$ cat src/rtl/counter_sequencer.sv
// Command-driven WIDTH-bit up/down counter controller: accepts CLEAR/UP/DOWN/BOUNCE
// jobs over valid/ready, steps the embedded counter and pulses done (and aborted) at job end.
module counter_sequencer #(
    parameter int WIDTH = 4
) (
    input  logic             clock_signal,
    input  logic             reset_signal,
    input  logic             cmd_valid,
    output logic             cmd_ready,
    input  logic [1:0]       cmd_op,
    input  logic [WIDTH-1:0] cmd_len,
    input  logic             pause,
    input  logic             abort,
    output logic [WIDTH-1:0] count,
    output logic             up_down,
    output logic             busy,
    output logic             done,
    output logic             aborted
);

    localparam logic [2:0] S_IDLE  = 3'd0;
    localparam logic [2:0] S_CLEAR = 3'd1;
    localparam logic [2:0] S_UP    = 3'd2;
    localparam logic [2:0] S_DOWN  = 3'd3;
    localparam logic [2:0] S_DONE  = 3'd4;

    localparam logic [1:0] OP_CLEAR  = 2'b00;
    localparam logic [1:0] OP_UP     = 2'b01;
    localparam logic [1:0] OP_DOWN   = 2'b10;
    localparam logic [1:0] OP_BOUNCE = 2'b11;

    logic [2:0]       state_reg,     state_next;
    logic [WIDTH-1:0] count_reg,     count_next;
    logic             up_down_reg,   up_down_next;
    logic [WIDTH-1:0] remaining_reg, remaining_next;
    logic [WIDTH-1:0] peak_reg,      peak_next;
    logic             bounce_reg,    bounce_next;
    logic             aborted_reg,   aborted_next;

    logic [WIDTH-1:0] count_inc;
    logic [WIDTH-1:0] count_dec;

    assign count_inc = count_reg + WIDTH'(1);
    assign count_dec = count_reg - WIDTH'(1);

    always_comb begin
        state_next     = state_reg;
        count_next     = count_reg;
        up_down_next   = up_down_reg;
        remaining_next = remaining_reg;
        peak_next      = peak_reg;
        bounce_next    = bounce_reg;
        aborted_next   = aborted_reg;

        case (state_reg)
            S_IDLE: begin
                aborted_next = 1'b0;
                if (cmd_valid) begin
                    remaining_next = cmd_len;
                    peak_next      = cmd_len;
                    bounce_next    = (cmd_op == OP_BOUNCE);
                    case (cmd_op)
                        OP_CLEAR: state_next = S_CLEAR;
                        OP_UP: begin
                            if (cmd_len == '0) begin
                                state_next = S_DONE;
                            end else begin
                                state_next   = S_UP;
                                up_down_next = 1'b1;
                            end
                        end
                        OP_DOWN: begin
                            if (cmd_len == '0) begin
                                state_next = S_DONE;
                            end else begin
                                state_next   = S_DOWN;
                                up_down_next = 1'b0;
                            end
                        end
                        default: begin
                            // Bounce peak is absolute: already at/above it means descend immediately.
                            if (cmd_len == '0) begin
                                state_next = S_DONE;
                            end else if (count_reg >= cmd_len) begin
                                state_next   = S_DOWN;
                                up_down_next = 1'b0;
                            end else begin
                                state_next   = S_UP;
                                up_down_next = 1'b1;
                            end
                        end
                    endcase
                end
            end
            S_CLEAR: begin
                state_next = S_DONE;
                if (abort) begin
                    aborted_next = 1'b1;
                end else begin
                    count_next = '0;
                end
            end
            S_UP: begin
                if (abort) begin
                    state_next   = S_DONE;
                    aborted_next = 1'b1;
                end else if (!pause) begin
                    count_next     = count_inc;
                    up_down_next   = 1'b1;
                    remaining_next = remaining_reg - WIDTH'(1);
                    if (bounce_reg) begin
                        if (count_inc == peak_reg) begin
                            state_next = S_DOWN;
                        end
                    end else if (remaining_reg == WIDTH'(1)) begin
                        state_next = S_DONE;
                    end
                end
            end
            S_DOWN: begin
                if (abort) begin
                    state_next   = S_DONE;
                    aborted_next = 1'b1;
                end else if (!pause) begin
                    count_next     = count_dec;
                    up_down_next   = 1'b0;
                    remaining_next = remaining_reg - WIDTH'(1);
                    if (bounce_reg) begin
                        if (count_dec == '0) begin
                            state_next = S_DONE;
                        end
                    end else if (remaining_reg == WIDTH'(1)) begin
                        state_next = S_DONE;
                    end
                end
            end
            S_DONE:  state_next = S_IDLE;
            default: state_next = S_IDLE;
        endcase
    end

    always_ff @(posedge clock_signal or negedge reset_signal) begin
        if (!reset_signal) begin
            state_reg     <= S_IDLE;
            count_reg     <= '0;
            up_down_reg   <= 1'b0;
            remaining_reg <= '0;
            peak_reg      <= '0;
            bounce_reg    <= 1'b0;
            aborted_reg   <= 1'b0;
        end else begin
            state_reg     <= state_next;
            count_reg     <= count_next;
            up_down_reg   <= up_down_next;
            remaining_reg <= remaining_next;
            peak_reg      <= peak_next;
            bounce_reg    <= bounce_next;
            aborted_reg   <= aborted_next;
        end
    end

    assign cmd_ready = (state_reg == S_IDLE);
    assign busy      = (state_reg == S_CLEAR) || (state_reg == S_UP) || (state_reg == S_DOWN);
    assign done      = (state_reg == S_DONE);
    assign aborted   = (state_reg == S_DONE) && aborted_reg;
    assign count     = count_reg;
    assign up_down   = up_down_reg;

endmodule

$ cat config.mk
export PLATFORM = ihp-sg13g2
export DESIGN_NAME = counter_sequencer
export DESIGN_NICKNAME = d
export VERILOG_FILES = /design/src/rtl/counter_sequencer.sv
export SDC_FILE = /design/constraint.sdc
export NUM_CORES = 1
export LEC_CHECK = 0
export BUFFER_PORTS_ARGS = -buffer_cell sg13g2_buf_2
export CORE_MARGIN = 25
export CORE_UTILIZATION = 32
export CTS_BUF_LIST = sg13g2_buf_16
export CTS_CLUSTER_SIZE = 8
export DETAILED_ROUTE_END_ITERATION = 8
export GPL_TIMING_DRIVEN = 0
export SYNTH_ARGS = -nofsm -noshare
export SYNTH_HDL_FRONTEND = slang
export SYNTH_SLANG_ARGS = --single-unit
$ cat constraint.sdc
create_clock -name clock_signal -period 1.3 [get_ports clock_signal]
set_clock_uncertainty 0.15 [all_clocks]
set_input_delay 0.195 -clock clock_signal [delete_from_list [all_inputs] [get_ports clock_signal]]
set_output_delay 0.195 -clock clock_signal [all_outputs]
set_load 0.05 [all_outputs]
==> Word-level counts from Yosys, hierarchy flattened <==
Cells that the tools add are included.
{ "word_totals": {"regBits": 18, "latchBits": 0, "ramBits": 0, "mem_bits_ro": 0, "inputBits": 11, "out_inout_bits": 9, "wordCells": 93, "memories": 0} }
{ "op_classes": {"addsub": 3, "mul": 0, "div_mod_pow": 0, "n_lt_le_gt_ge": 1, "eq_ne": 24, "n_shift": 0, "muxes": 39, "bitwise_logic": 0, "reduce_logical": 19} }
{ "ops": {"columns": ["operator", "count"], "rows": [
  ["$mux 3", 13],
  ["$mux 4", 8],
  ["$ne 2x2->1 const B", 10],
  ["$pmux 3 s4", 1],
  ["$pmux 4 s3", 1],
  ["$mux 1", 11],
  ["$pmux 3 s3", 1],
  ["$logic_not 4->1", 2],
  ["$ne 4x4->1 const B", 2],
  ["$pmux 4 s2", 1],
  ["$reduce_and 8->1", 1],
  ["$sub 4x1->4 const B", 2],
  ["$eq 3x2->1 const B", 2],
  ["$ne 3x3->1 const B", 2],
  ["$pmux 1 s3", 2],
  ["$reduce_and 6->1", 1],
  ["$reduce_bool 3->1", 2],
  ["$reduce_and 5->1", 1],
  ["$add 4x1->4 const B", 1],
  ["$eq 2x2->1 const B", 2],
  ["$eq 4x1->1 const B", 1],
  ["$eq 4x4->1", 1],
  ["$ge 4x4->1", 1],
  ["$reduce_and 2->1", 2],
  ["other kinds (13)", 15]
]} }

==> Logic depth before layout (Yosys ltp) <==
Gate-level depths: netlist of the first run.
{ "depth": {"depth_word": 7, "mapped_depth": 7, "depth_no_buf": 6} }

==> Worst setup path after synthesis of the first run <==
Ideal clock, no wire load.
{ "synth_timing": {"kind": "register to register", "start": "reg count_reg[0], in the netlist count[0]", "end": "reg state_reg[0]", "setup_time_ns": 0.122, "arrival_time_ns": 1.102, "required_ns": 1.028, "slack_ns": -0.074, "path_stages_with_launch": 8, "n_path_buf": 1, "period_less_slack_ns": 1.374, "path_cell_list": "dfrbpq_1 -> buf_16 -> inv_1 -> and4_1 -> a221oi_1 -> nor3_2 -> nor2_2 -> mux2_1"} }
{ "synth_via": {"elab_chain_len": 6, "elab_cells_between_ends": 13, "classes_between": "add/sub (2); order compare (1); eq/ne (3); mux (5); reduce/logical (2)"} }
{ "synth_rtl": {"columns": ["element", "line_no", "text"], "rows": [
  ["start, declared", "33", "logic [WIDTH-1:0] count_reg, count_next;"],
  ["start signal, assigned", "153", "count_reg <= count_next;"],
  ["$ge 4x4->1", "84", "end else if (count_reg >= cmd_len) begin"],
  ["$mux 1", "84", null],
  ["$mux 3", "82", "if (cmd_len == '0) begin"],
  ["$pmux 3 s3", "62", "case (cmd_op)"],
  ["$mux 3", "58", "if (cmd_valid) begin"],
  ["$pmux 3 s4", "55", "case (state_reg)"],
  ["end signal, assigned", "152", "state_reg <= state_next;"],
  ["end, declared", "32", "logic [2:0] state_reg, state_next;"]
]} }
Parallel ways exist; a longest one is shown, timed or not. The select of a mux whose other input is x is not followed.
A chain may end at the register's enable or synchronous reset.

==> Final worst setup path of the first run <==
Same ends and word-level chain as after synthesis.

==> impl_metrics.env, run 1 <==
export IMPL_yosysWarnings=1
export IMPL_maxCapViolCount=0
export IMPL_dr_pass1_iters=4
export IMPL_clk_pin_slew_worst_paths_ns=0.02
export IMPL_drc=0
export IMPL_min_period_ns=1.34
export IMPL_crit_fanout=7
export IMPL_fin_setup_tns_ns=-0.0599
export IMPL_slowest_delay_ns=0.19
export IMPL_die_w_um=139
export IMPL_finalMaxSlewViolations=0
export IMPL_die_h_um=139
export IMPL_placementRows=23
export IMPL_synth_common_cells="o21ai_1, nand2_1, dfrbpq_1, nor2_1, inv_1"
export IMPL_slew_headroom_pct=89.3
export IMPL_nWellTaps=0
export IMPL_crit_path_start_kind="flop"
export IMPL_routed_top_layer="Metal4"
export IMPL_drv_fanout=0
export IMPL_viasPerCell=6.20
export IMPL_cts_tree="done"
export IMPL_synth_seq_cells=18
export IMPL_coreArea_um2=7640
export IMPL_die_area_um2=19200
export IMPL_cp_required_ns=1.17
export IMPL_antenna_found_initial=0
export IMPL_clock_sinks=18
export IMPL_synth_top_cell_area_share_pct=35.0
export IMPL_cp_arrival_ns=1.21
export IMPL_grt_overflow=0
export IMPL_hold_violations=0
export IMPL_min_period_over_period_pct=103
export IMPL_synthCells=188
export IMPL_worstHoldStart="cmd_op[0]"
export IMPL_startpoint="count[0]"
export IMPL_vias=1519
export IMPL_stdcell_area_um2=3350
export IMPL_violations="setup timing"
export IMPL_syn_area_per_cell_um2=13.4
export IMPL_hpwl_mm=4.21
export IMPL_yosysSeqAreaShare_pct=35.0
export IMPL_start_util_pct=33.0
export IMPL_setup_violations=2
export IMPL_synth_top_flop_cell="dfrbpq_1"
export IMPL_powerDensity_nw_per_um2=1180
export IMPL_postLayoutCoreUtil_pct=43.9
export IMPL_end_kind="flop"
export IMPL_synth_area_leader_cell="dfrbpq_1"
export IMPL_drt_wl_total_mm=6.06
export IMPL_n_antenna_cell=0
export IMPL_total_power_mw=3.96
export IMPL_grt_max_degree=9
export IMPL_gp_congestion=0.492
export IMPL_drive_gt1_share_pct=27.3
export IMPL_drtIter0Drc=137
export IMPL_htree_levels=2
export IMPL_metal2_length_mm=3.13
export IMPL_layout_setup_ws_ns=-0.0413
export IMPL_syn_area_um2=2520
export IMPL_first_global_vias=1435
export IMPL_cts_buffer_depth=2
export IMPL_nets=256
export IMPL_grt_total_usage_pct=4.00
export IMPL_synth_compound_area_share_pct=20.0
export IMPL_worstSkewPairLatency_ns=0.13
export IMPL_place_area_um2=2780
export IMPL_hp_class="input port to flop"
export IMPL_cts_buffers=5
export IMPL_synthSimpleGateAreaFrac_pct=31.6
export IMPL_root_buffer="buf_16"
export IMPL_peakVddDrop_mv=8.42
export IMPL_synth_most_common_cell="o21ai_1"
export IMPL_whs_ns=0.107
export IMPL_crit_type="flop to flop"
export IMPL_syn_num_nets=199
export IMPL_fmax_mhz=746
export IMPL_wire_per_inst_um=24.7
export IMPL_final_antenna_net_count=0
export IMPL_worstMarginPinSlew_ns=0.268
export IMPL_slowest_stage="dfrbpq_2"
export IMPL_status="finished, violations left"
export IMPL_rsz0062_at_grt="yes"
export IMPL_synth_distinct_cells=32
export IMPL_routed_wl_metal4_um=353
export IMPL_synth_comb_area_leader="simple AND/OR/NAND/NOR gates"
export IMPL_cp_cell_sequence="buf_8 > buf_4 > buf_2 > nand2b_1 > o21ai_1 > nand2_2 > nor3_2 > nor2_2 > mux2_1"
export IMPL_p_leak_nw=290
export IMPL_synth_xor_area_share_pct=2.31
export IMPL_io_buffers=19
export IMPL_syn2layout_area_growth_pct=33.2
export IMPL_wl_metal3_mm=2.57
export IMPL_synth_area_leaders="dfrbpq_1, o21ai_1, nand2_1"
export IMPL_timing_rr_start="count[0]"
export IMPL_synth_area_mux_share_pct=2.88
export IMPL_grt_pass1_wl_mm=8.80
export IMPL_io_pins=20
final cells by class:
cell class / instances / area, um^2
fill: 480 / 4280
multi-input combinational: 146 / 1470
sequential: 18 / 891
timing repair buffer: 52 / 595
clock buffer: 5 / 227
inverter: 15 / 83.5
buffer: 7 / 76.2
clock inverter: 2 / 10.9
metal layers:
| metal | vias up | GRT usage, % |
|---|---|---|
| Metal5 | - | 0 |
| Metal3 | 62 | 6.43 |
| Metal1 | 773 | - |
| Metal2 | 684 | 9.97 |
| Metal4 | 0 | 0 |
power by group:
part	internal [mW]	switching, mW	total [mW]
clock network	0.564	0.203	0.767
registers	1.11	0.150	1.26
logic	0.896	1.03	1.93
total	2.57	1.39	3.96
cells by family after synthesis:
logic type | count (synthesis)
AO/OA/AOI/OAI | 51
buffers and inverters | 24
multiplexers | 4
AND/OR/NAND/NOR | 87
flip-flops | 18
XOR/XNOR | 4
worst max-delay path: cells and delay by family, from the launching register on:
family / cells / cell delay, ns
flops: 1 / 0.19
buf+inv: 3 / 0.25
simple gates: 4 / 0.34
compound gates: 1 / 0.16
mux: 1 / 0.13
final timing paths:
check	slack (ns)	end	depth (start not counted)
setup / recovery	-0.04	state_reg[0]	9
hold / removal	0.11	bounce_reg	3
setup reg to reg	-0.04	state_reg[0]	9
hold reg to reg	0.13	aborted_reg	2
max in group asynchronous	0.27	peak_reg[2]	3
min in group asynchronous	0.12	state_reg[2]	1
layout by cell type (no fill, tap or decap), drive strengths merged, types with 2 or more instances in the layout:
master,instances
a21o,2
a21oi,10
a221oi,4
a22oi,7
and2,7
buf,64
dfrbpq,18
inv,17
mux2,4
nand2,19
nand2b,8
nand3,2
nor2,20
nor2b,8
nor3,12
nor4,3
o21ai,28
or2,4
xnor2,3
through the flow:
stage / cells / setup slack (ns)
after floorplan: 188 / 0.0333
after global placement: 207 / 0.0118
after detailed placement: 218 / -0.199
after CTS: 237 / -0.0333
after global routing: 245 / -0.112
final: 245 / -0.0413
timing repair:
item                       4_1_cts  5_1_grt
hold buffers                     0        0
pin swaps                        9       16
resized for setup               20       20
cloned                           0        0
setup endpoints to repair       15       19
setup buffers                   13        9
Power figures use the tool's default switching activity.
==> inputs of run 2 (changes only) <==
--- a/config.mk
+++ b/config.mk
@@ -6,10 +6,8 @@
 export NUM_CORES = 1
 export LEC_CHECK = 0
 export BUFFER_PORTS_ARGS = -buffer_cell sg13g2_buf_2
-export CORE_MARGIN = 25
 export CORE_UTILIZATION = 32
 export CTS_BUF_LIST = sg13g2_buf_16
-export CTS_CLUSTER_SIZE = 8
 export DETAILED_ROUTE_END_ITERATION = 8
 export GPL_TIMING_DRIVEN = 0
 export SYNTH_ARGS = -nofsm -noshare
==> run 2 against run 1 <==
  * The run still ends with setup timing unresolved
  * Wire length shrank 9.8%
  * Fmax grew 2.3%
  * First-iteration DRC count shrank 0.73%
  * Utilization is essentially flat
  * Setup slack gained 0.030 ns
  * Combinational power is essentially flat
  * Non-clock buffer count grew 1
  * Flip-flop and latch count is the same
  * Sequential power is essentially flat
  * Via count shrank 4.2%
  * Total power shrank 0.36%
  * Register-to-register slack gained 0.03 ns
  * Critical endpoint unchanged
==> impl_metrics.env, run 2 (same netlist as run 1, synthesis figures left out) <==
export IMPL_drv_fanout=0
export IMPL_cts_buffers=5
export IMPL_whs_ns=0.108
export IMPL_first_global_vias=1387
export IMPL_nWellTaps=0
export IMPL_dr_pass1_iters=4
export IMPL_fill_cells=487
export IMPL_finalMaxSlewViolations=0
export IMPL_die_w_um=124
export IMPL_start_util_pct=32.8
export IMPL_violations="setup timing"
export IMPL_worstMarginPinSlew_ns=0.239
export IMPL_layout_common_cells="o21ai_1, buf_2, buf_1"
export IMPL_n_antenna_cell=0
export IMPL_peakVddDrop_mv=5.89
export IMPL_ff2ff_path_depth=7
export IMPL_layout_setup_ws_ns=-0.0109
export IMPL_setup_violations=1
export IMPL_crit_type="flop to flop"
export IMPL_die_h_um=124
export IMPL_placementRows=23
export IMPL_crit_fanout=8
export IMPL_worstSkewPairLatency_ns=0.13
export IMPL_cp_arrival_ns=1.18
export IMPL_hold_violations=0
export IMPL_htree_levels=2
export IMPL_powerDensity_nw_per_um2=1170
export IMPL_fin_setup_tns_ns=-0.0109
export IMPL_io_buffers=19
export IMPL_slowest_delay_ns=0.23
export IMPL_cts_buffer_depth=2
export IMPL_drtIter0Drc=136
export IMPL_min_period_ns=1.31
export IMPL_nets=257
export IMPL_drive_gt1_share_pct=24.8
export IMPL_clk_pin_slew_worst_paths_ns=0.02
export IMPL_status="finished, violations left"
export IMPL_crit_path_end="state_reg[0]"
export IMPL_cts_hold_buf=0
export IMPL_grt_pass1_wl_mm=8.45
export IMPL_clock_sinks=18
export IMPL_timing_rr_start="count[2]"
export IMPL_coreArea_um2=7680
export IMPL_viasPerCell=5.91
export IMPL_grt_total_usage_pct=4.92
export IMPL_final_antenna_net_count=0
export IMPL_cp_cell_sequence="buf_8 > buf_16 > a221oi_1 > nor2_1 > a221oi_1 > o21ai_1 > mux2_1"
export IMPL_slowest_stage="a221oi_1"
export IMPL_startpoint="count[2]"
export IMPL_maxCapViolCount=0
export IMPL_antenna_found_initial=0
export IMPL_hpwl_mm=4.01
export IMPL_io_pins=20
export IMPL_root_buffer="buf_16"
export IMPL_vias=1455
export IMPL_gp_congestion=0.505
export IMPL_die_area_um2=15300
export IMPL_fmax_mhz=763
export IMPL_rr_endpoint="state_reg[0]"
export IMPL_drt_wl_total_mm=5.46
export IMPL_hp_class="input port to async pin"
export IMPL_cp_top_family="compound AO/OA/AOI/OAI gates"
export IMPL_crit_path_frequent_cell="a221oi_1"
export IMPL_pwr_share_clk_pct=19.5
export IMPL_grt_max_degree=9
export IMPL_ff2ff_setup_slack_ns=-0.01
export IMPL_crit_cells=7
export IMPL_cts_tree="done"
export IMPL_total_power_mw=3.94
export IMPL_comb_power_share_pct=48.8
export IMPL_syn2layout_area_growth_pct=33.9
export IMPL_pwr_share_seq_pct=31.8
export IMPL_final_common_cell="o21ai_1"
export IMPL_drc=0
export IMPL_cp_num_buf_inv=2
export IMPL_min_period_over_period_pct=101
export IMPL_rsz0062_at_grt="yes"
export IMPL_wire_per_inst_um=22.2
export IMPL_power_share_switching_pct=34.1
export IMPL_crit_path_start_kind="flop"
export IMPL_post_place_ws_ns=-0.206
export IMPL_p_int_mw=2.60
export IMPL_p_leak_nw=291
export IMPL_slew_headroom_pct=90.5
export IMPL_cp_required_ns=1.17
export IMPL_end_kind="flop"
export IMPL_p_sw_mw=1.34
export IMPL_grt_overflow=0
## run 2: repair_timing
| item | 4_1_cts | 5_1_grt |
|---|---|---|
| setup endpoints to repair | 15 | 15 |
| endpoints found under the hold margin | 0 | 0 |
| resized for setup | 20 | 20 |
| setup buffers | 10 | 14 |
| pin swaps | 12 | 28 |
## run 2: metrics by stage
step | utilization (%) | instance area, um^2 | instances
CTS | 40.7 | 3120 | 234
global placement | 35.1 | 2700 | 207
global route | 43.9 | 3370 | 246
floorplan | - | 2520 | 188
detailed placement | 36.2 | 2780 | 218
finish | 43.9 | 3370 | 246
## run 2: power by group through the flow
stage               Combinational (mW)  Sequential [mW]  Clock [mW]
finish                            1.92             1.25       0.767
global route                      2.09             1.28       0.807
CTS                               1.64             1.24       0.779
detailed placement                1.54             1.24           0
global placement                  1.47             1.24           0
floorplan                         1.09             1.31           0
## run 2: routing by layer
metal / global-route usage (%) / vias up / wire (um)
Metal3: 7.50 / 32 / 2310
Metal5: 0 / - / 0
Metal1: - / 773 / -
Metal2: 12.9 / 650 / 2990
Metal4: 0 / 0 / 159
## run 2: area by class of cell
class	count	area, um^2	area share [%]
Buffer	7	120	3.55
Clock buffer	5	227	6.73
Clock inverter	2	10.9	0.323
Inverter	15	81.6	2.42
Multi-Input combinational cell	146	1470	43.5
Sequential cell	18	891	26.4
Timing Repair Buffer	53	575	17.1
## run 2: how the worst min path moves through the flow
stage,start,endpoint,cells past startpoint
finish,reset_signal,state_reg[2],1
detailed placement,aborted_reg,aborted_reg,2
CTS,cmd_op[0],bounce_reg,3
global placement,aborted_reg,aborted_reg,2
floorplan,aborted_reg,aborted_reg,2
global route,reset_signal,state_reg[2],1
==> inputs of run 3 (changes only) <==
--- a/config.mk
+++ b/config.mk
@@ -6,6 +6,7 @@
 export NUM_CORES = 1
 export LEC_CHECK = 0
 export BUFFER_PORTS_ARGS = -buffer_cell sg13g2_buf_2
+export CORE_MARGIN = 24
 export CORE_UTILIZATION = 32
 export CTS_BUF_LIST = sg13g2_buf_16
 export DETAILED_ROUTE_END_ITERATION = 8
==> run 3 against run 2 <==
  * The flow still finishes with violations (setup timing)
  * Register-to-register slack got worse by 0.02 ns
  * Wire length rose by 7.1%
  * Cell area fell by 1.9%
  * Global-route usage fell by 0.79 points
  * Sequential power barely moved
  * Critical path type unchanged
  * Largest power group unchanged
  * Die area rose by 22%
  * Hold slack improved by 0.0021 ns
  * Combinational power barely moved
==> impl_metrics.env, run 3 (same netlist as run 1, synthesis figures left out) <==
export IMPL_status="finished, violations left"
export IMPL_violations="setup timing"
export IMPL_rsz0062_at_grt="yes"
export IMPL_setup_violations=3
export IMPL_routed_top_layer="Metal4"
export IMPL_placementRows=22
export IMPL_drv_fanout=0
export IMPL_root_buffer="buf_16"
export IMPL_final_cells=242
export IMPL_powerDensity_nw_per_um2=1190
export IMPL_first_global_vias=1446
export IMPL_fmax_mhz=749
export IMPL_peakVddDrop_mv=9.41
export IMPL_routed_wl_metal4_um=222
export IMPL_drive_gt1_share_pct=26.9
export IMPL_cp_cell_sequence="buf_8 > buf_2 > nand3b_1 > o21ai_1 > a221oi_1 > nor3_2 > nor2_2 > mux2_1"
export IMPL_clock_sinks=18
export IMPL_post_place_ws_ns=-0.193
export IMPL_htree_levels=2
export IMPL_crit_cells=8
export IMPL_wl_metal3_mm=2.41
export IMPL_min_period_ns=1.33
export IMPL_hold_depth=3
export IMPL_end_kind="flop"
export IMPL_antenna_found_initial=0
export IMPL_clk_pin_slew_worst_paths_ns=0.02
export IMPL_gp_congestion=0.471
export IMPL_grt_max_degree=9
export IMPL_die_area_um2=18700
export IMPL_slew_headroom_pct=89.8
export IMPL_hold_violations=0
export IMPL_total_power_mw=3.94
export IMPL_place_area_um2=2780
export IMPL_final_antenna_net_count=0
export IMPL_cp_arrival_ns=1.20
export IMPL_ff2ff_path_depth=8
export IMPL_metal2_length_mm=3.22
export IMPL_slowest_stage="a221oi_1"
export IMPL_finalMaxSlewViolations=0
export IMPL_p_leak_nw=273
export IMPL_crit_type="flop to flop"
export IMPL_hp_class="input port to flop"
export IMPL_whs_ns=0.110
export IMPL_syn2layout_area_growth_pct=31.3
export IMPL_crit_fanout=3
export IMPL_crit_path_start_kind="flop"
export IMPL_cts_tree="done"
export IMPL_dp_cells=218
export IMPL_slowest_delay_ns=0.26
export IMPL_worstSkewPairLatency_ns=0.13
export IMPL_io_buffers=19
export IMPL_io_pins=20
export IMPL_wire_per_inst_um=24.2
export IMPL_hpwl_mm=4.10
export IMPL_drc=0
export IMPL_layout_setup_ws_ns=-0.0350
export IMPL_nWellTaps=0
export IMPL_coreArea_um2=7340
export IMPL_start_util_pct=34.3
export IMPL_viasPerCell=6.13
export IMPL_die_h_um=137
export IMPL_cp_required_ns=1.16
export IMPL_worstMarginPinSlew_ns=0.256
export IMPL_maxCapViolCount=0
export IMPL_n_antenna_cell=0
export IMPL_drt_wl_total_mm=5.85
export IMPL_cts_buffers=5
export IMPL_grt_overflow=0
export IMPL_nets=252
export IMPL_drtIter0Drc=74
export IMPL_cp_num_buf_inv=2
export IMPL_die_w_um=137
export IMPL_final_common_cell="o21ai_1"
export IMPL_fin_setup_tns_ns=-0.0655
export IMPL_dr_pass1_iters=4
export IMPL_cts_buffer_depth=2
export IMPL_grt_total_usage_pct=4.13
export IMPL_cp_top_family="compound AO/OA/AOI/OAI gates"
export IMPL_min_period_over_period_pct=103
export IMPL_stdcell_area_um2=3310
export IMPL_grt_pass1_wl_mm=8.58
export IMPL_fill_cells=459
export IMPL_layout_common_cells="o21ai_1, buf_2, nor2_1, inv_1, buf_1"
export IMPL_postLayoutCoreUtil_pct=45.0
export IMPL_vias=1484
## run 3: where the power goes
group	internal (mW)	total (mW)	switching, mW
registers	1.11	1.26	0.153
logic	0.884	1.90	1.02
clock network	0.566	0.773	0.206
## run 3: layout make-up
| class | instances | area, um^2 | area share (%) |
|---|---|---|---|
| clock buffer | 5 | 227 | 6.86 |
| multi-input combinational | 146 | 1480 | 44.6 |
| sequential | 18 | 891 | 26.9 |
| inverter | 15 | 83.5 | 2.52 |
| clock inverter | 3 | 16.3 | 0.494 |
| buffer | 7 | 90.7 | 2.74 |
| timing repair buffer | 48 | 524 | 15.9 |
## run 3: routing by layer
| metal | GRT usage (%) | vias up |
|---|---|---|
| Metal3 | 6.53 | 41 |
| Metal4 | 0 | 0 |
| Metal1 | - | 766 |
| Metal2 | 10.4 | 677 |
| Metal5 | 0 | - |
## run 3: worst paths after layout
path                            slack (ns)         start            to
worst max-delay path                 -0.03      count[0]  state_reg[0]
worst min-delay path                  0.11     cmd_op[0]    bounce_reg
worst max register to register       -0.03      count[0]  state_reg[0]
worst min register to register        0.13   aborted_reg   aborted_reg
max in group asynchronous             0.28  reset_signal      count[0]
min in group asynchronous             0.12  reset_signal  state_reg[2]
## run 3: worst register-to-register path, stage delays in order, from the launching register on
cell and delay [ns]:
dfrbpq_2 0.19, buf_8 0.08, buf_2 0.07, nand3b_1 0.04, o21ai_1 0.06, a221oi_1 0.26
nor3_2 0.11, nor2_2 0.08, mux2_1 0.16
## run 3: repair_timing
action                     4_1_cts  5_1_grt
hold buffers                     0        0
setup endpoints to repair       15       18
gates resized for setup         22       21
setup buffers                   12        7
pin swaps                       12       19
